This run uses the ASAP7 PDK with modified .lib files. The gates' delay, capacitance and power values were changed, so the results differ from those of the original ASAP7. The other PDK files (.lef, .gds, wire RC) are unchanged.

$ cat src/rtl/gost_round_ctrl.sv
// gost_round_ctrl: round sequencer for the Magma (GOST R 34.12-2015) 64-bit
// block cipher. Drives an external single-round datapath through 32
// start/done handshakes, selects each round key from the 256-bit master key,
// feeds each round result back as the next round input and presents the
// half-swapped result with a one-cycle odone pulse.
//
// Optional feature: define GOST_DECRYPT_EN to add the idecrypt input
// (latched with istart) that switches the key schedule to decryption order.
//
// Handshake: oround_start is a one-cycle request; oround_block/oround_key
// are held stable from that cycle until iround_done is seen. iround_done is
// a one-cycle completion strobe and is only honoured while waiting on a
// round; at any other time it is ignored.
module gost_round_ctrl #(
    parameter int ROUNDS = 32
) (
    input  logic         iclk,
    input  logic         irst,
    input  logic         istart,
    input  logic [63:0]  iblock,
    input  logic [255:0] ikey,
`ifdef GOST_DECRYPT_EN
    input  logic         idecrypt,
`endif
    output logic [63:0]  oblock,
    output logic         odone,
    output logic         obusy,
    output logic         oround_start,
    output logic [63:0]  oround_block,
    output logic [31:0]  oround_key,
    input  logic [63:0]  iround_block,
    input  logic         iround_done
);

    localparam logic [4:0] LAST_ROUND = 5'(ROUNDS - 1);

    typedef enum logic [1:0] {
        IDLE = 2'd0,
        RUN  = 2'd1,
        WAIT = 2'd2,
        DONE = 2'd3
    } state_t;

    state_t           state_q;
    logic [4:0]       cnt_q;
    logic [4:0]       cnt_d;
    logic [63:0]      block_q;
    logic [7:0][31:0] key_q;      // word 7 holds K1, word 0 holds K8
    logic [31:0]      rkey_q;
    logic [31:0]      rkey_d;
    logic [2:0]       slot_d;     // zero-based key number (K(slot+1))
    logic             desc_d;
    logic [63:0]      oblock_q;
    logic             done_q;
    logic             busy_q;
    logic             rstart_q;
`ifdef GOST_DECRYPT_EN
    logic             dec_q;
`endif

    // Key for the round that follows the current one: direction comes from
    // the top two counter bits, the key slot from the low three bits.
    always_comb begin
        cnt_d = cnt_q + 5'd1;
`ifdef GOST_DECRYPT_EN
        desc_d = dec_q ? (cnt_d[4:3] != 2'b00) : (cnt_d[4:3] == 2'b11);
`else
        desc_d = (cnt_d[4:3] == 2'b11);
`endif
        slot_d = desc_d ? ~cnt_d[2:0] : cnt_d[2:0];
        rkey_d = key_q[3'd7 - slot_d];
    end

    // Sequencer FSM; all handshake and result outputs are registered here.
    always_ff @(posedge iclk) begin
        if (irst) begin
            state_q  <= IDLE;
            cnt_q    <= 5'd0;
            block_q  <= 64'd0;
            key_q    <= '0;
            rkey_q   <= 32'd0;
            oblock_q <= 64'd0;
            done_q   <= 1'b0;
            busy_q   <= 1'b0;
            rstart_q <= 1'b0;
`ifdef GOST_DECRYPT_EN
            dec_q    <= 1'b0;
`endif
        end else begin
            rstart_q <= 1'b0;
            done_q   <= 1'b0;
            case (state_q)
                IDLE: begin
                    if (istart) begin
                        block_q  <= iblock;
                        key_q    <= ikey;
                        cnt_q    <= 5'd0;
                        // Round 0 uses K1 in both directions.
                        rkey_q   <= ikey[255:224];
`ifdef GOST_DECRYPT_EN
                        dec_q    <= idecrypt;
`endif
                        rstart_q <= 1'b1;
                        busy_q   <= 1'b1;
                        state_q  <= RUN;
                    end
                end
                RUN: begin
                    state_q <= WAIT;
                end
                WAIT: begin
                    if (iround_done) begin
                        block_q <= iround_block;
                        if (cnt_q == LAST_ROUND) begin
                            // Undo the swap the datapath did in the last round.
                            oblock_q <= {iround_block[31:0], iround_block[63:32]};
                            done_q   <= 1'b1;
                            state_q  <= DONE;
                        end else begin
                            cnt_q    <= cnt_d;
                            rkey_q   <= rkey_d;
                            rstart_q <= 1'b1;
                            state_q  <= RUN;
                        end
                    end
                end
                DONE: begin
                    busy_q  <= 1'b0;
                    state_q <= IDLE;
                end
                default: begin
                    state_q <= IDLE;
                end
            endcase
        end
    end

    assign oblock       = oblock_q;
    assign odone        = done_q;
    assign obusy        = busy_q;
    assign oround_start = rstart_q;
    assign oround_block = block_q;
    assign oround_key   = rkey_q;

endmodule
$ cat config.mk
export PLATFORM = asap7
export DESIGN_NAME = gost_round_ctrl
export DESIGN_NICKNAME = d
export VERILOG_FILES = /design/src/rtl/gost_round_ctrl.sv
export SDC_FILE = /design/constraint.sdc
export NUM_CORES = 1
export LEC_CHECK = 0
export BUFFER_PORTS_ARGS = -buffer_cell BUFx2_ASAP7_75t_R
export CAP_MARGIN = 20
export CORE_MARGIN = 3
export CORE_UTILIZATION = 57
export CORNER = TC
export CTS_CLUSTER_SIZE = 10
export DETAILED_ROUTE_END_ITERATION = 16
export MAX_ROUTING_LAYER = M5
export PLACE_DENSITY_LB_ADDON = 0.15
export SLEW_MARGIN = 20
export SYNTH_ARGS = -nofsm -noshare
export SYNTH_HDL_FRONTEND = slang
export SYNTH_SLANG_ARGS = --single-unit
export TC_NLDM_LIB_FILES = /design/modified/asap7sc7p5t_AO_RVT_TT_nldm_211120.lib /design/modified/asap7sc7p5t_INVBUF_RVT_TT_nldm_220122.lib /design/modified/asap7sc7p5t_OA_RVT_TT_nldm_211120.lib /design/modified/asap7sc7p5t_SIMPLE_RVT_TT_nldm_211120.lib /design/modified/asap7sc7p5t_SEQ_RVT_TT_nldm_220123.lib
$ cat constraint.sdc
# times in ps, capacitances in fF
create_clock -name iclk -period 320 [get_ports iclk]
set_clock_uncertainty 15 [all_clocks]
set_input_delay 0 -clock iclk [delete_from_list [all_inputs] [get_ports iclk]]
set_output_delay 0 -clock iclk [all_outputs]
set_load 5 [all_outputs]
$ cat asap7_excerpts/config.mk
# From asap7/config.mk (excerpt)
# A value set with ?= is a default, which the design's own settings replace.
export DONT_USE_CELLS          = *x1p*_ASAP7* *xp*_ASAP7*
export DONT_USE_CELLS          += SDF* ICG*
export MIN_ROUTING_LAYER       ?= M2
export MIN_CLK_ROUTING_LAYER   ?= M4
export MAX_ROUTING_LAYER       ?= M7
$ cat asap7_excerpts/tech.lef
# From asap7/lef/asap7_tech_1x_201209.lef (excerpt)
LAYER M2
  TYPE ROUTING ;
  DIRECTION HORIZONTAL ;
  WIDTH 0.018 ;
  PITCH 0.045 0.036 ;
END M2
LAYER M3
  TYPE ROUTING ;
  DIRECTION VERTICAL ;
  PITCH 0.036 ;
  WIDTH 0.018 ;
END M3
LAYER M4
  TYPE ROUTING ;
  DIRECTION HORIZONTAL ;
  PITCH 0.048 ;
  WIDTH 0.024 ;
END M4
LAYER M5
  TYPE ROUTING ;
  DIRECTION VERTICAL ;
  PITCH 0.048 ;
  WIDTH 0.024 ;
END M5
LAYER M6
  TYPE ROUTING ;
  DIRECTION HORIZONTAL ;
  PITCH 0.064 ;
  WIDTH 0.032 ;
END M6
LAYER M7
  TYPE ROUTING ;
  DIRECTION VERTICAL ;
  PITCH 0.064 ;
  WIDTH 0.032 ;
  TYPE ROUTING ;
  DIRECTION VERTICAL ;
END M7
# From asap7/lef/asap7sc7p5t_28_R_1x_220121a.lef (excerpt)
SITE asap7sc7p5t
  CLASS CORE ;
  SIZE 0.054 BY 0.270 ;
END asap7sc7p5t
$ cat asap7_excerpts/setRC.tcl
# From asap7/setRC.tcl (excerpt)
# Resistance in kohm and capacitance in fF, per um of wire. Final timing uses extracted values instead.
set_layer_rc -layer M2 -resistance 4.62311E-02 -capacitance 1.84542E-01
set_layer_rc -layer M3 -resistance 3.63251E-02 -capacitance 1.53955E-01
set_layer_rc -layer M4 -resistance 2.03083E-02 -capacitance 1.89434E-01
set_layer_rc -layer M5 -resistance 1.93005E-02 -capacitance 1.71593E-01
set_layer_rc -layer M6 -resistance 1.18619E-02 -capacitance 1.76146E-01
set_layer_rc -layer M7 -resistance 1.25311E-02 -capacitance 1.47030E-01
set_wire_rc -signal -resistance 3.23151E-02 -capacitance 1.73323E-01
set_wire_rc -clock -resistance 5.13971E-02 -capacitance 1.44549E-01
$ cat asap7_excerpts/modified/cells.lib
/* Modified .lib (not the original ASAP7 values) */
/* An excerpt, not the whole library; the values are the modified ones that the flow read. It holds,
   for a selection of cell families, the type with the most instances after synthesis (run 1). Some
   cells of the worst setup path after layout (run 1) are included. Delay tables are given for some
   arcs of that path, cut to the rows and columns near its slews and loads. Further tables are
   examples, with their first few index points only. All files have the units and conditions of the
   first. Other cells, attributes and tables are omitted. */
/* /design/modified/asap7sc7p5t_AO_RVT_TT_nldm_211120.lib (modified) */
library (asap7sc7p5t_AO_RVT_TT_nldm_211120) {
  delay_model : table_lookup;
  capacitive_load_unit (1,ff);
  leakage_power_unit : "1pW";
  time_unit : "1ps";
  voltage_unit : "1V";
  nom_voltage : 0.7;
  lu_table_template (delay_template_7x7_x1) {
    variable_1 : input_net_transition;
    variable_2 : total_output_net_capacitance;
  }
  cell (AO21x1_ASAP7_75t_R) {
    area : 0.08748;
    leakage_power () {
      value : 115.266;
    }
    pin (Y) {
      direction : output;
      function : "(A1 * A2) + (B)";
      timing () {
        related_pin : "A1";
        timing_sense : positive_unate;
        timing_type : combinational;
        cell_rise (delay_template_7x7_x1) {
          index_1 ("5, 10");
          index_2 ("0.72, 1.44");
          values ( \
            "13.9677, 16.7091", \
            "14.8958, 17.6359" \
          );
        }
      }
    }
    pin (A1) {
      direction : input;
      capacitance : 0.639429;
    }
    pin (A2) {
      direction : input;
      capacitance : 0.655523;
    }
    pin (B) {
      direction : input;
      capacitance : 0.656348;
    }
  }
}
/* /design/modified/asap7sc7p5t_INVBUF_RVT_TT_nldm_220122.lib (modified) */
library (asap7sc7p5t_INVBUF_RVT_TT_nldm_211120) {
  lu_table_template (delay_template_7x7_x1) {
    variable_1 : input_net_transition;
    variable_2 : total_output_net_capacitance;
  }
  power_lut_template (power_template_7x7_x1) {
    variable_1 : input_transition_time;
    variable_2 : total_output_net_capacitance;
  }
  cell (BUFx10_ASAP7_75t_R) {
    area : 0.20412;
    pin (Y) {
      direction : output;
      function : "A";
      timing () {
        related_pin : "A";
        timing_sense : positive_unate;
        timing_type : combinational;
        cell_fall (delay_template_7x7_x1) {
          index_1 ("10, 20, 40");
          index_2 ("92.16, 184.32");
          values ( \
            "55.6574, 86.6947", \
            "59.3371, 90.3602", \
            "66.3514, 97.2964" \
          );
        }
      }
    }
    pin (A) {
      direction : input;
      capacitance : 1.29143;
    }
  }
  cell (BUFx2_ASAP7_75t_R) {
    area : 0.0729;
    leakage_power () {
      value : 106.412;
    }
    pin (Y) {
      direction : output;
      function : "A";
      timing () {
        related_pin : "A";
        timing_sense : positive_unate;
        timing_type : combinational;
        cell_fall (delay_template_7x7_x1) {
          index_1 ("10, 20, 40");
          index_2 ("1.44, 2.88, 5.76");
          values ( \
            "20.1543, 23.2247, 28.4881", \
            "23.8343, 26.8191, 32.0155", \
            "30.2713, 33.4216, 38.7057" \
          );
        }
      }
      internal_power () {
        related_pin : "A";
        rise_power (power_template_7x7_x1) {
          index_1 ("5, 10, 20");
          index_2 ("1.44, 2.88");
          values ( \
            "0.163365, 0.171178", \
            "0.159939, 0.167103", \
            "0.152807, 0.15738" \
          );
        }
      }
    }
    pin (A) {
      direction : input;
      capacitance : 0.571679;
    }
  }
  cell (INVx1_ASAP7_75t_R) {
    area : 0.04374;
    leakage_power () {
      value : 51.1588;
    }
    pin (Y) {
      direction : output;
      function : "!A";
      timing () {
        related_pin : "A";
        timing_sense : negative_unate;
        timing_type : combinational;
        cell_fall (delay_template_7x7_x1) {
          index_1 ("40, 80");
          index_2 ("1.44, 2.88, 5.76");
          values ( \
            "13.1887, 18.1916, 25.9363", \
            "17.5512, 24.5655, 34.8854" \
          );
        }
      }
    }
    pin (A) {
      direction : input;
      capacitance : 0.52074;
    }
  }
}
/* /design/modified/asap7sc7p5t_OA_RVT_TT_nldm_211120.lib (modified) */
library (asap7sc7p5t_OA_RVT_TT_nldm_211120) {
  lu_table_template (delay_template_7x7_x1) {
    variable_1 : input_net_transition;
    variable_2 : total_output_net_capacitance;
  }
  power_lut_template (power_template_7x7_x1) {
    variable_1 : input_transition_time;
    variable_2 : total_output_net_capacitance;
  }
  cell (OA211x2_ASAP7_75t_R) {
    area : 0.11664;
    leakage_power () {
      value : 85.5608;
    }
    pin (Y) {
      direction : output;
      function : "(A1 * B * C) + (A2 * B * C)";
      timing () {
        related_pin : "A2";
        timing_sense : positive_unate;
        timing_type : combinational;
        cell_fall (delay_template_7x7_x1) {
          index_1 ("80, 160, 320");
          index_2 ("1.44, 2.88");
          values ( \
            "41.5694, 44.7715", \
            "53.4355, 56.8994", \
            "70.5077, 74.2271" \
          );
        }
      }
      internal_power () {
        related_pin : "C";
        when : "(!A1 * A2 * B)";
        rise_power (power_template_7x7_x1) {
          index_1 ("5, 10, 20");
          index_2 ("1.44, 2.88, 5.76");
          values ( \
            "0.175153, 0.180906, 0.188257", \
            "0.173318, 0.179201, 0.187057", \
            "0.172012, 0.177444, 0.184827" \
          );
        }
      }
    }
    pin (A1) {
      direction : input;
      capacitance : 0.575949;
    }
    pin (A2) {
      direction : input;
      capacitance : 0.609951;
    }
    pin (B) {
      direction : input;
      capacitance : 0.464698;
    }
    pin (C) {
      direction : input;
      capacitance : 0.477256;
    }
  }
}
/* /design/modified/asap7sc7p5t_SIMPLE_RVT_TT_nldm_211120.lib (modified) */
library (asap7sc7p5t_SIMPLE_RVT_TT_nldm_211120) {
  lu_table_template (delay_template_7x7_x1) {
    variable_1 : input_net_transition;
    variable_2 : total_output_net_capacitance;
  }
  cell (AND3x1_ASAP7_75t_R) {
    area : 0.08748;
    leakage_power () {
      value : 81.6156;
    }
    pin (Y) {
      direction : output;
      function : "(A * B * C)";
      timing () {
        related_pin : "A";
        timing_sense : positive_unate;
        timing_type : combinational;
        cell_rise (delay_template_7x7_x1) {
          index_1 ("5, 10, 20");
          index_2 ("0.72, 1.44, 2.88");
          values ( \
            "19.4938, 22.8602, 28.6172", \
            "20.6471, 24.0555, 29.7465", \
            "23.1979, 26.5084, 32.2554" \
          );
        }
      }
    }
    pin (A) {
      direction : input;
      capacitance : 0.489497;
    }
    pin (B) {
      direction : input;
      capacitance : 0.459002;
    }
    pin (C) {
      direction : input;
      capacitance : 0.458401;
    }
  }
  cell (NAND2x1_ASAP7_75t_R) {
    area : 0.08748;
    leakage_power () {
      value : 47.4425;
    }
    pin (Y) {
      direction : output;
      function : "(!A) + (!B)";
      timing () {
        related_pin : "A";
        timing_sense : negative_unate;
        timing_type : combinational;
        cell_rise (delay_template_7x7_x1) {
          index_1 ("5, 10");
          index_2 ("0.72, 1.44");
          values ( \
            "6.53757, 8.40502", \
            "7.61827, 9.54702" \
          );
        }
      }
    }
    pin (A) {
      direction : input;
      capacitance : 0.841656;
    }
    pin (B) {
      direction : input;
      capacitance : 0.841781;
    }
  }
  cell (NOR2x1_ASAP7_75t_R) {
    area : 0.08748;
    leakage_power () {
      value : 60.7265;
    }
    pin (Y) {
      direction : output;
      function : "(!A * !B)";
      timing () {
        related_pin : "A";
        timing_sense : negative_unate;
        timing_type : combinational;
        cell_rise (delay_template_7x7_x1) {
          index_1 ("5, 10, 20");
          index_2 ("0.72, 1.44");
          values ( \
            "8.73638, 11.3774", \
            "10.1517, 12.8136", \
            "12.3989, 15.3609" \
          );
        }
      }
    }
    pin (A) {
      direction : input;
      capacitance : 0.971319;
    }
    pin (B) {
      direction : input;
      capacitance : 0.986665;
    }
  }
  cell (OR2x2_ASAP7_75t_R) {
    area : 0.08748;
    leakage_power () {
      value : 144.179;
    }
    pin (Y) {
      direction : output;
      function : "(A) + (B)";
    }
    pin (A) {
      direction : input;
      capacitance : 0.542187;
    }
    pin (B) {
      direction : input;
      capacitance : 0.557217;
    }
  }
  cell (OR3x1_ASAP7_75t_R) {
    area : 0.08748;
    pin (Y) {
      direction : output;
      function : "(A) + (B) + (C)";
      timing () {
        related_pin : "B";
        timing_sense : positive_unate;
        timing_type : combinational;
        cell_fall (delay_template_7x7_x1) {
          index_1 ("5, 10, 20");
          index_2 ("2.88, 5.76, 11.52");
          values ( \
            "21.7987, 27.8727, 39.142", \
            "22.4755, 28.5483, 39.8285", \
            "23.8877, 29.9614, 41.2501" \
          );
        }
      }
    }
    pin (A) {
      direction : input;
      capacitance : 0.632915;
    }
    pin (B) {
      direction : input;
      capacitance : 0.591776;
    }
    pin (C) {
      direction : input;
      capacitance : 0.592082;
    }
  }
}
/* /design/modified/asap7sc7p5t_SEQ_RVT_TT_nldm_220123.lib (modified) */
library (asap7sc7p5t_SEQ_RVT_TT_nldm_220123) {
  lu_table_template (delay_template_7x7) {
    variable_1 : input_net_transition;
    variable_2 : total_output_net_capacitance;
  }
  power_lut_template (passive_power_template_7x1) {
    variable_1 : input_transition_time;
  }
  cell (DFFHQNx1_ASAP7_75t_R) {
    area : 0.2916;
    leakage_power () {
      value : 107.976;
    }
    pin (QN) {
      direction : output;
      function : "IQN";
    }
    pin (CLK) {
      direction : input;
      capacitance : 0.370294;
      internal_power () {
        when : "(!D * !QN)";
        fall_power (passive_power_template_7x1) {
          index_1 ("5, 10");
          values ( \
            "0.482023, 0.47914" \
          );
        }
      }
    }
    pin (D) {
      direction : input;
      capacitance : 0.435881;
    }
    ff (IQN,IQNN) {
      clocked_on : "CLK";
      next_state : "!D";
    }
  }
  cell (DFFHQNx2_ASAP7_75t_R) {
    area : 0.30618;
    pin (QN) {
      direction : output;
      function : "IQN";
      timing () {
        related_pin : "CLK";
        timing_sense : non_unate;
        timing_type : rising_edge;
        cell_rise (delay_template_7x7) {
          index_1 ("10, 20");
          index_2 ("11.52, 23.04");
          values ( \
            "51.7595, 66.7407", \
            "53.7349, 68.7159" \
          );
        }
      }
    }
    pin (CLK) {
      direction : input;
      capacitance : 0.37039;
    }
    pin (D) {
      direction : input;
      capacitance : 0.436043;
    }
    ff (IQN,IQNN) {
      clocked_on : "CLK";
      next_state : "!D";
    }
  }
}
Results with the modified .lib:
# The excerpt's cells in the synthesized netlist (run 1)
# synth_cells_by_type
cell,n,area_um2
OA211x2,511,59.603
DFFHQNx1,426,124.222
INVx1,298,13.035
BUFx2,289,21.068
AO21x1,236,20.645
NAND2x1,199,17.409
AND3x1,129,11.285
OR2x2,101,8.835
OR3x1,98,8.573
NOR2x1,36,3.149
types not in the excerpt (31),661,78.965
all cells,2984,366.789

# Cell delays on the worst setup path of the routed design (run 1)
# With extracted wires. A load is pins plus wire; the timer also models wire resistance, so a delay can differ from the table's value at that load.
# layout_launch
path_type,register to register
launch_clk_at_ps,102.7
# layout_arcs
cell,pins,edges,wire_delay_in_ps,in_slew_ps,load_fF,arc_delay_ps,t_out_ps
DFFHQNx2,CLK->QN,rise->rise,0.0,11.8,12.27,52.3,155.0
INVx1,A->Y,rise->fall,2.1,44.0,2.15,16.1,173.3
OR3x1,B->Y,fall->fall,0.1,18.7,5.86,29.7,203.0
BUFx10,A->Y,fall->fall,0.3,28.2,98.31,37.3,240.7
OA211x2,A2->Y,fall->fall,77.9,248.4,1.14,62.1,380.6
BUFx2,A->Y,fall->fall,0.1,15.8,1.22,21.8,402.6
# layout_capture
t_arrival_ps,402.7
t_required_ps,397.2
setup_slack_ps,-5.6

Results with the modified .lib:
==> summary.md, run 1 <==
| Metric | Value |
|---|---|
| Status | `finished, violations left` |
| Gate Count Post-Synth | `2984` |
| Grt M2 use | `30.6%` |
| Hold slack | `-42.2 ps` |
| Fin crit share | `102%` |
| Sw Pwr | `1.39 mW` |
| Synth-to-layout area growth | `44.4%` |
| Core Rows | `93` |
| Clock-pin slew on the worst setup and hold paths | `12 ps` |
| Tot GR Track Use | `19.2%` |
| DP Area | `397 µm²` |
| Most used routing layer in global routing | `M2` |
| Inserted Diodes | `0` |
| Yosys cell types | `41` |
| Top fanout value on the critical path | `118` |
| P_int | `3.15 mW` |
| Clock root buffer | `BUFx8` |
| CP required | `397 ps` |
| Cell count after placement | `3513` |
| DIE HEIGHT | `31.4 µm` |
| CP Class | `register to register` |
| Worst EP arrival | `403 ps` |
| Clock latency at the later pin of the worst-skew pair | `106 ps` |
| First-pass GRT wire length | `18700 µm` |
| Final Hold Viols | `334` |
| Mean post-synth cell area | `0.123 µm²` |
| Post-route cell area | `529 µm²` |
| GR Layer Usage M4 | `6.92%` |
| Minimum clock period | `326 ps` |
| Max incr delay on CP | `62 ps` |
| RD Place Congestion | `0.659` |
| Syn nets | `3372` |
| Pwr/cell area | `8590 nW/µm²` |
| GRT overflow | `0` |
| CTS Buf Count | `48` |
| Initial core utilization | `57.7%` |
| Clock share of power | `35.2%` |
| Hold depth | `5` |
| Final nets | `5300` |
| Worst reg2reg setup slack | `-6 ps` |
| Number of clock sinks | `426` |
| Flop pwr share | `34.4%` |
| Synth warnings | `1` |
| Hold Path Origin | `iblock[38]` |
| H-tree depth | `2` |
| Commonest non-fill, non-tap cell in the layout | `BUFx2` |
| CTS max path bufs | `3` |
| DRC viols | `0` |
| Final worst setup slack | `-5.57 ps` |
| IO Pins | `551` |
| Switching Share | `30.6%` |
| Die Span X | `31.4 µm` |
| Post-layout util | `83.3%` |
| Slowest CP cell | `OA211x2` |
| CP endpoint kind | `register` |
| Hpwl dp | `8590 µm` |
| RSZ-0062 raised after global routing | `no` |
| Final instance count without filler cells | `5168` |
| Combinational share of power | `30.3%` |
| Synthesized cell area | `367 µm²` |
| Vias in the first global route | `31400` |
| Final setup fails | `7` |
| GR Layer Usage M3 | `29.5%` |
| Cell Chain, Critical Path | `INVx1 > OR3x1 > BUFx10 > OA211x2 > BUFx2` |
| #FFs+latches synth | `426` |
| Total length of routed wires | `15700 µm` |
| Setup TNS | `-12.2 ps` |
| Die area | `984 µm²` |
| Core footprint | `636 µm²` |
| Hold endpoint | `oround_block[38]$_SDFFE_PP0P_` |
| Peak VDD IR | `5610 µV` |
| Port bufs | `550` |
| CTS tree | `built` |
| Largest net degree at the start of global routing | `127` |
| Least-Margin Pin Slew | `259 ps` |
| Most frequent cells in the layout | `BUFx2 (2132), OA211x2 (511), DFFHQNx1 (422)` |
| Number of DRC markers in iteration 0 | `1551` |
| Seq/Total Area, Yosys | `33.9%` |
| F_max | `3070 MHz` |
| R2R depth | `5` |
| Failing checks | `negative hold slack, negative setup slack` |
| Routed Antenna Nets | `0` |
| Slew headroom | `19.1%` |
| Via/cell ratio | `8.05` |
| Via Count | `41600` |
| Share of cells above drive strength 1 | `68.7%` |
| Reported leakage power | `369 nW` |
| Drt pass-1 iters | `7` |
| Max-Cap Viols | `0` |
| CP Launch Type | `register` |
| Final-report max-slew violation count | `0` |
| Worst r2r src | `state_q[0]$_SDFFE_PP0P_` |
| Routed WL per cell | `3.03 µm` |
| Reg-to-Reg End | `key_q[20]$_SDFFE_PP0P_` |
| Worst hold path class | `primary input to register` |
==> flip-flops by register name, summed over array words and instances, names as in the netlist <==
name and cells:
cnt_q 5, key_q 256, oblock 64, obusy 1, odone 1, oround_block 64
oround_key 32, oround_start 1, state_q 2
==> cell usage after synthesis <==
cell | number | area (µm²)
AND2x2 | 102 | 8.92
AND2x4 | 2 | 0.292
AND3x1 | 129 | 11.3
AND3x2 | 1 | 0.102
AND4x1 | 1 | 0.102
AO21x1 | 236 | 20.6
AO221x1 | 4 | 0.583
AO22x1 | 1 | 0.131
AO31x2 | 2 | 0.467
AO32x1 | 2 | 0.233
AO33x2 | 1 | 0.146
AOI211x1 | 32 | 5.60
AOI21x1 | 31 | 3.62
AOI221x1 | 2 | 0.408
BUFx12f | 3 | 0.787
BUFx2 | 289 | 21.1
BUFx3 | 30 | 2.62
BUFx4f | 1 | 0.117
BUFx6f | 15 | 2.19
DFFHQNx1 | 426 | 124
INVx1 | 298 | 13.0
INVx2 | 2 | 0.117
INVx3 | 1 | 0.0729
NAND2x1 | 199 | 17.4
NAND2x2 | 1 | 0.146
NAND3x2 | 1 | 0.292
NOR2x1 | 36 | 3.15
NOR2x2 | 2 | 0.292
NOR3x1 | 30 | 4.81
OA211x2 | 511 | 59.6
OA21x2 | 259 | 26.4
OA222x2 | 31 | 5.42
OA22x2 | 34 | 4.96
OA31x2 | 1 | 0.219
OA33x2 | 62 | 9.04
OAI21x1 | 3 | 0.350
OR2x2 | 101 | 8.84
OR2x6 | 1 | 0.175
OR3x1 | 98 | 8.57
OR4x1 | 2 | 0.204
OR5x1 | 1 | 0.117
==> per-layer routing <==
metal	routed length, µm	share of wire, %	vias to the layer above
M1	-	-	14500
M2	4270	27	21100
M3	7670	49	5089
M4	2710	17	833
M5	1040	6.6	0
M6	0	0	0
M7	0	0	-
==> worst max path at each step <==
stage / endpoint / slack, ps / from / depth (start not counted)
after global placement: oround_key[6]$_SDFFE_PP0P_ / 16 / cnt_q[4]$_SDFFE_PP0P_ / 6
after global routing: key_q[20]$_SDFFE_PP0P_ / 5 / state_q[0]$_SDFFE_PP0P_ / 5
final: key_q[20]$_SDFFE_PP0P_ / -6 / state_q[0]$_SDFFE_PP0P_ / 5
after detailed placement: oround_key[4]$_SDFFE_PP0P_ / 13 / cnt_q[4]$_SDFFE_PP0P_ / 6
after CTS: oround_key[25]$_SDFFE_PP0P_ / 5 / cnt_q[4]$_SDFFE_PP0P_ / 6
after floorplan: oround_key[10]$_SDFFE_PP0P_ / 72 / cnt_q[1]$_SDFFE_PP0P_ / 8
==> layout make-up <==
type                    instances  area [µm²]
inverters                     301        13.3
fillers                      2332         106
clock buffers                  48        14.7
well taps                     233        6.79
repair buffers               2216         166
clock inverters                25        2.30
multi-input cells            1919         203
flip-flops and latches        426         124
==> critical path, delay by kind of cell (launching register included) <==
kind	cells	cell delay, ps
buffers and inverters	3	75
AOI/OAI and AO/OA	1	62
DFF	1	52
and+or+nand+nor	1	30
==> metrics by stage <==
stage	hold WS (ps)	worst slack (ps)	power, mW
finish	-42.2	-5.57	4.55
global placement	17.3	15.6	2.52
CTS	-83.2	4.95	4.23
detailed placement	17.4	13.2	2.53
floorplan	-1.02	72.1	2.31
global route	-45.8	4.68	4.61
==> kinds of logic after synthesis <==
family	synth area share (%)
AO/OA/AOI/OAI	37.6
AND/OR/NAND/NOR	17.6
flip-flops	33.9
buffers and inverters	10.9
==> what timing repair did <==
| action | CTS | global route |
|---|---|---|
| endpoints found under the setup margin | 0 | 28 |
| setup buffers | 0 | 0 |
| hold endpoints to repair | 426 | 426 |
| resized for setup | 0 | 1 |
| hold buffers | 718 | 864 |
==> power groups by stage <==
stage	Clock [mW]	Combinational [mW]	Sequential, mW
after floorplan	0	0.739	1.57
after global placement	0	0.936	1.59
after detailed placement	0	0.945	1.59
after CTS	1.56	1.10	1.56
after global routing	1.64	1.41	1.57
final	1.60	1.38	1.57
No activity file was read; power rests on OpenSTA's default activity.
==> run 2: changes to the inputs <==
PLACE_DENSITY = 0.93   (was unset)
PLACE_DENSITY_LB_ADDON = unset   (was 0.15)
Results with the modified .lib:
==> summary.md, run 2 (same netlist as run 1, synthesis figures left out) <==
| Metric | Value |
|---|---|
| Final Hold Viols | `311` |
| Total length of routed wires | `16800 µm` |
| Routed WL per cell | `3.26 µm` |
| Cell count after placement | `3511` |
| DIE HEIGHT | `31.4 µm` |
| Number of fillers in the final layout | `2204` |
| Pwr/cell area | `8650 nW/µm²` |
| Hold slack | `-34.5 ps` |
| Core Rows | `93` |
| IO Pins | `551` |
| Clock root buffer | `BUFx8` |
| Least-Margin Pin Slew | `234 ps` |
| Port bufs | `550` |
| Slowest CP cell | `OA211x2` |
| Post-CTS Setup Inserts | `0` |
| Final nets | `5294` |
| Synth-to-layout area growth | `44.2%` |
| Tot GR Track Use | `20.1%` |
| CTS Buf Count | `48` |
| Reported leakage power | `369 nW` |
| Number of clock sinks | `426` |
| Routed Antenna Nets | `0` |
| Failing checks | `negative hold slack, negative setup slack` |
| Vias in the first global route | `32200` |
| CP required | `393 ps` |
| H-tree depth | `2` |
| CTS max path bufs | `3` |
| Area occupied by multi-input gates | `203 µm²` |
| Peak VDD IR | `5250 µV` |
| Die area | `984 µm²` |
| Fin crit share | `106%` |
| Largest net degree at the start of global routing | `144` |
| Clock latency at the later pin of the worst-skew pair | `103 ps` |
| Final instance count without filler cells | `5159` |
| Core footprint | `636 µm²` |
| RD Place Congestion | `0.670` |
| Minimum clock period | `338 ps` |
| CP Class | `register to register` |
| GRT overflow | `0` |
| CP Launch Type | `register` |
| Number of DRC markers in iteration 0 | `1851` |
| CP Buf/Inv Count | `1` |
| Commonest non-fill, non-tap cell in the layout | `BUFx2` |
| Worst reg2reg setup slack | `-18 ps` |
| Slew headroom | `26.8%` |
| Top fanout value on the critical path | `62` |
| Cell Chain, Critical Path | `BUFx3 > AND2x6 > OA211x2 > OA222x2 > OA33x2 > OA211x2` |
| Die Span X | `31.4 µm` |
| Largest register FFs | `256` |
| Final worst setup slack | `-18.2 ps` |
| Hpwl dp | `8490 µm` |
| Final-report max-slew violation count | `0` |
| Final setup fails | `20` |
| Drt pass-1 iters | `5` |
| Power, Total | `4.57 mW` |
| Via Count | `43100` |
| DRC viols | `0` |
| F_max | `2960 MHz` |
| Clock-pin slew on the worst setup and hold paths | `11 ps` |
| Largest register by flop count | `key_q` |
| Inserted Diodes | `0` |
| Worst EP arrival | `412 ps` |
| Via/cell ratio | `8.35` |
| Critical path's top delay family | `compound AO/OA/AOI/OAI gates` |
| Share of cells above drive strength 1 | `68.7%` |
| Initial core utilization | `57.7%` |
| FF+latch area | `124 µm²` |
| CP endpoint kind | `register` |
| Max incr delay on CP | `49 ps` |
| CTS tree | `built` |
| Status | `finished, violations left` |
| Worst path most repeated cell | `OA211x2` |
| Worst slack, placed | `14.7 ps` |
| Worst hold path class | `primary input to register` |
| First-pass GRT wire length | `19400 µm` |
| Most frequent cells in the layout | `BUFx2 (2128), OA211x2 (511), DFFHQNx1 (422)` |
| Max-Cap Viols | `0` |
run 2: cell count changes in the layout (fill, tap and decap cells not counted), sizes merged:
cell,before,now
BUF,2264,2259
INV,323,320
CKINVDC,3,2
run 2: per-stage QoR:
stage                     utilization [%]  instance area (µm²)  setup TNS [ps]
after floorplan                         -                  367               0
after global routing                 83.2                  529            -124
final                                83.2                  529            -144
after CTS                            73.3                  466               0
after detailed placement             62.4                  397               0
after global placement               62.4                  397               0
run 2: final timing paths:
path / startpoint / cells after the start / endpoint
max: cnt_q[1]$_SDFFE_PP0P_ / 6 / oround_key[28]$_SDFFE_PP0P_
min: ikey[51] / 5 / key_q[51]$_SDFFE_PP0P_
min reg2reg: oround_key[30]$_SDFFE_PP0P_ / 2 / oround_key[30]$_SDFFE_PP0P_
max reg2reg: cnt_q[1]$_SDFFE_PP0P_ / 6 / oround_key[28]$_SDFFE_PP0P_
run 2: worst register-to-register path, delay by kind of cell, from the launching register on:
kind,cells,stage delay (ps)
simple gates,1,48
buf+inv,1,46
compound gates,4,167
flops,1,49
run 2: final cells by class:
cell class	count	area share (%)
clock buffers	49	2.83
multi-input cells	1919	38.3
inverters	301	2.51
clock inverters	21	0.295
flip-flops and latches	426	23.5
repair buffers	2210	31.2
well taps	233	1.28
run 2: timing repair:
item	4_1_cts	5_1_grt
hold endpoints to repair	426	426
hold buffers	717	861
resized for setup	0	3
setup endpoints to repair	0	49
run 2: per-layer routing:
| metal | track usage, % | wire length (µm) | vias up |
|---|---|---|---|
| M3 | 31.0 | 8020 | 6121 |
| M6 | - | 0 | 0 |
| M5 | 6.35 | 1380 | 0 |
| M7 | - | 0 | - |
| M4 | 8.59 | 3200 | 1194 |
| M2 | 29.7 | 4230 | 21300 |
| M1 | - | - | 14500 |
run 2: power breakdown:
group | internal [mW] | total (mW) | switching (mW)
clock network | 0.947 | 1.60 | 0.655
registers | 1.49 | 1.57 | 0.0837
logic | 0.733 | 1.40 | 0.671
total | 3.16 | 4.57 | 1.41
==> run 3: changes to the inputs <==
ABC_AREA = 1   (was unset)
Results with the modified .lib:
==> summary.md, run 3 <==
| Metric | Value |
|---|---|
| Core Rows | `90` |
| Yosys cell types | `28` |
| DRC viols | `0` |
| Clock latency at the later pin of the worst-skew pair | `106 ps` |
| Most frequent cells after synthesis | `INVx1 (530), NAND3x1 (483), DFFHQNx1 (426)` |
| Final setup fails | `53` |
| Area contributors post-synth | `DFFHQNx1 (36%), NAND3x1 (22%), OAI21x1 (11%)` |
| Clock root buffer | `BUFx8` |
| Number of clock sinks | `426` |
| Mean post-synth cell area | `0.131 µm²` |
| Most frequent cells in the layout | `BUFx2 (1988), INVx1 (530), NAND3x1 (483)` |
| Main synth FF type | `DFFHQNx1` |
| Synthesized cell area | `349 µm²` |
| Wire length on M2 | `3950 µm` |
| Tot GR Track Use | `21.5%` |
| Power, Total | `4.67 mW` |
| Area share of the largest cell type after synthesis | `35.6%` |
| Sw Pwr | `1.55 mW` |
| #FFs+latches synth | `426` |
| Synth area leader | `DFFHQNx1` |
| Total length of routed wires | `17100 µm` |
| CTS Buf Count | `48` |
| Hold slack | `-79.6 ps` |
| CTS max path bufs | `3` |
| First-pass GRT wire length | `18800 µm` |
| Final Hold Viols | `161` |
| Synth warnings | `1` |
| Clock-pin slew on the worst setup and hold paths | `11 ps` |
| Seq/Total Area, Yosys | `35.6%` |
| Via/cell ratio | `8.14` |
| Failing checks | `negative hold slack, negative setup slack` |
| Worst slack, placed | `55.9 ps` |
| Worst EP arrival | `420 ps` |
| Hpwl dp | `8250 µm` |
| Minimum clock period | `345 ps` |
| CP required | `395 ps` |
| Slew headroom | `10.5%` |
| Top fanout value on the critical path | `59` |
| Die Span X | `30.7 µm` |
| Gate Count Post-Synth | `2656` |
| Largest register FFs | `256` |
| Largest net degree at the start of global routing | `125` |
| Die area | `944 µm²` |
| Flop pwr share | `34.6%` |
| Slowest CP cell | `BUFx6f` |
| Core footprint | `600 µm²` |
| Inserted Diodes | `0` |
| Worst path most repeated cell | `BUFx2` |
| CP Launch Type | `register` |
| Max-Cap Viols | `0` |
| Vias in the first global route | `28200` |
| Critical path's top delay family | `buffers and inverters` |
| M4 WL | `2910 µm` |
| Pwr/cell area | `9290 nW/µm²` |
| Least-Margin Pin Slew | `286 ps` |
| Peak VDD IR | `5210 µV` |
| Area occupied by multi-input gates | `179 µm²` |
| Number of fillers in the final layout | `1559` |
| Fin crit share | `108%` |
| Initial core utilization | `58.1%` |
| Most frequent cell after synthesis | `INVx1` |
| Via Count | `38200` |
| CP Buf/Inv Count | `7` |
| Port bufs | `550` |
| CP Class | `register to register` |
| RD Place Congestion | `0.672` |
| Combinational share of power | `31.0%` |
| Drt pass-1 iters | `7` |
| CTS tree | `built` |
| Post-CTS Setup Inserts | `0` |
| Switching Share | `33.2%` |
| Cell count after placement | `3205` |
| F_max | `2900 MHz` |
| FF+latch area | `124 µm²` |
| Final worst setup slack | `-25.1 ps` |
| Share of cells above drive strength 1 | `49.7%` |
| DP Area | `381 µm²` |
| M3 wire len | `8290 µm` |
| Final-report max-slew violation count | `0` |
| Routed WL per cell | `3.64 µm` |
| Worst hold path class | `primary input to register` |
| Max incr delay on CP | `40 ps` |
| CP endpoint kind | `register` |
| Syn nets | `3044` |
| Final instance count without filler cells | `4696` |
| Async set-reset flop share out of synthesis | `0%` |
| IO Pins | `551` |
| Clock share of power | `34.3%` |
| P_int | `3.12 mW` |
| H-tree depth | `2` |
| Commonest non-fill, non-tap cell in the layout | `BUFx2` |
| Cell Chain, Critical Path | `INVx1 > OR3x1 > BUFx6f > BUFx6f > OAI21x1 > BUFx2 > AO21x1 > BUFx2 > INVx1 > BUFx2` |
| Largest register by flop count | `key_q` |
| Synth-to-layout area growth | `44.0%` |
| Post-route cell area | `502 µm²` |
| GRT overflow | `0` |
| Reported leakage power | `311 nW` |
| Status | `finished, violations left` |
| Number of DRC markers in iteration 0 | `1196` |
| DIE HEIGHT | `30.7 µm` |
| Final nets | `4902` |
| Routed Antenna Nets | `0` |
-- run 3: cell types whose count changed in the layout (fill, tap and decap cells not counted), sizes merged, moves of 129 or more --
cell   before   now
AND3      130     1
AO21      236   390
BUF      2259  2100
INV       320   535
NAND2     200    14
NAND3       1   484
OA21      259     1
OA211     511    64
OAI21       3   322
-- run 3: what timing repair did --
action	CTS	global route
hold buffers	654	784
gates resized for setup	0	3
setup endpoints to repair	0	31
endpoints found under the hold margin	425	347
-- run 3: cells by family (layout without fill, tap and decap cells) --
family	count (synthesis)	after routing	synth area share, %
compound gates	875	875	26.6
xor+xnor	5	5	0.230
buf+inv	777	2637	13.0
flops	426	426	35.6
simple gates	573	573	24.5
-- run 3: per-stage QoR --
| stage | hold slack, ps | TNS (ps) | util, % |
|---|---|---|---|
| floorplan | -0.673 | 0 | - |
| global placement | 17.6 | 0 | 63.5 |
| detailed placement | 18.1 | 0 | 63.5 |
| CTS | -86.1 | 0 | 74.1 |
| global route | -81.3 | -94.9 | 83.7 |
| finish | -79.6 | -376 | 83.7 |
-- run 3: area by class of cell --
| type | instances | area share, % |
|---|---|---|
| multi-input combinational | 1453 | 35.6 |
| timing repair buffer | 2051 | 30.8 |
| sequential | 426 | 24.7 |
| inverter | 534 | 4.68 |
| clock buffer | 49 | 2.98 |
| tap | 180 | 1.05 |
| clock inverter | 3 | 0.154 |
-- run 3: routing by layer --
layer  track usage [%]  vias up  part of all wire, %
M7                   -        -                    0
M6                   -        0                    0
M5                9.10        0                   11
M4                8.06     1450                   17
M3                34.4     5469                   48
M2                29.3    18800                   23
M1                   -    12500                    -
-- run 3: final timing paths --
path                           startpoint  depth (start not counted)  slack [ps]                      end
setup reg to reg  state_q[1]$_SDFFE_PP0P_                         10         -25  key_q[179]$_SDFFE_PP0P_
hold reg to reg     cnt_q[4]$_SDFFE_PP0P_                          2          30         odone$_SDFF_PP0_
setup / recovery  state_q[1]$_SDFFE_PP0P_                         10         -25  key_q[179]$_SDFFE_PP0P_
hold / removal                  ikey[127]                          4         -80  key_q[127]$_SDFFE_PP0P_
-- run 3: tightest hold or removal path: cells and delay by family --
family / cells / cell delay [ps]
buffers and inverters: 2 / 23
AOI/OAI and AO/OA: 2 / 21
-- run 3: power groups by stage --
stage          clock, mW  sequential, mW  combinational (mW)
6_report            1.60            1.62                1.45
2_1_floorplan          0            1.59               0.765
4_1_cts             1.52            1.59                1.15
3_3_place_gp           0            1.62               0.958
3_5_place_dp           0            1.62               0.971
5_1_grt             1.62            1.61                1.46
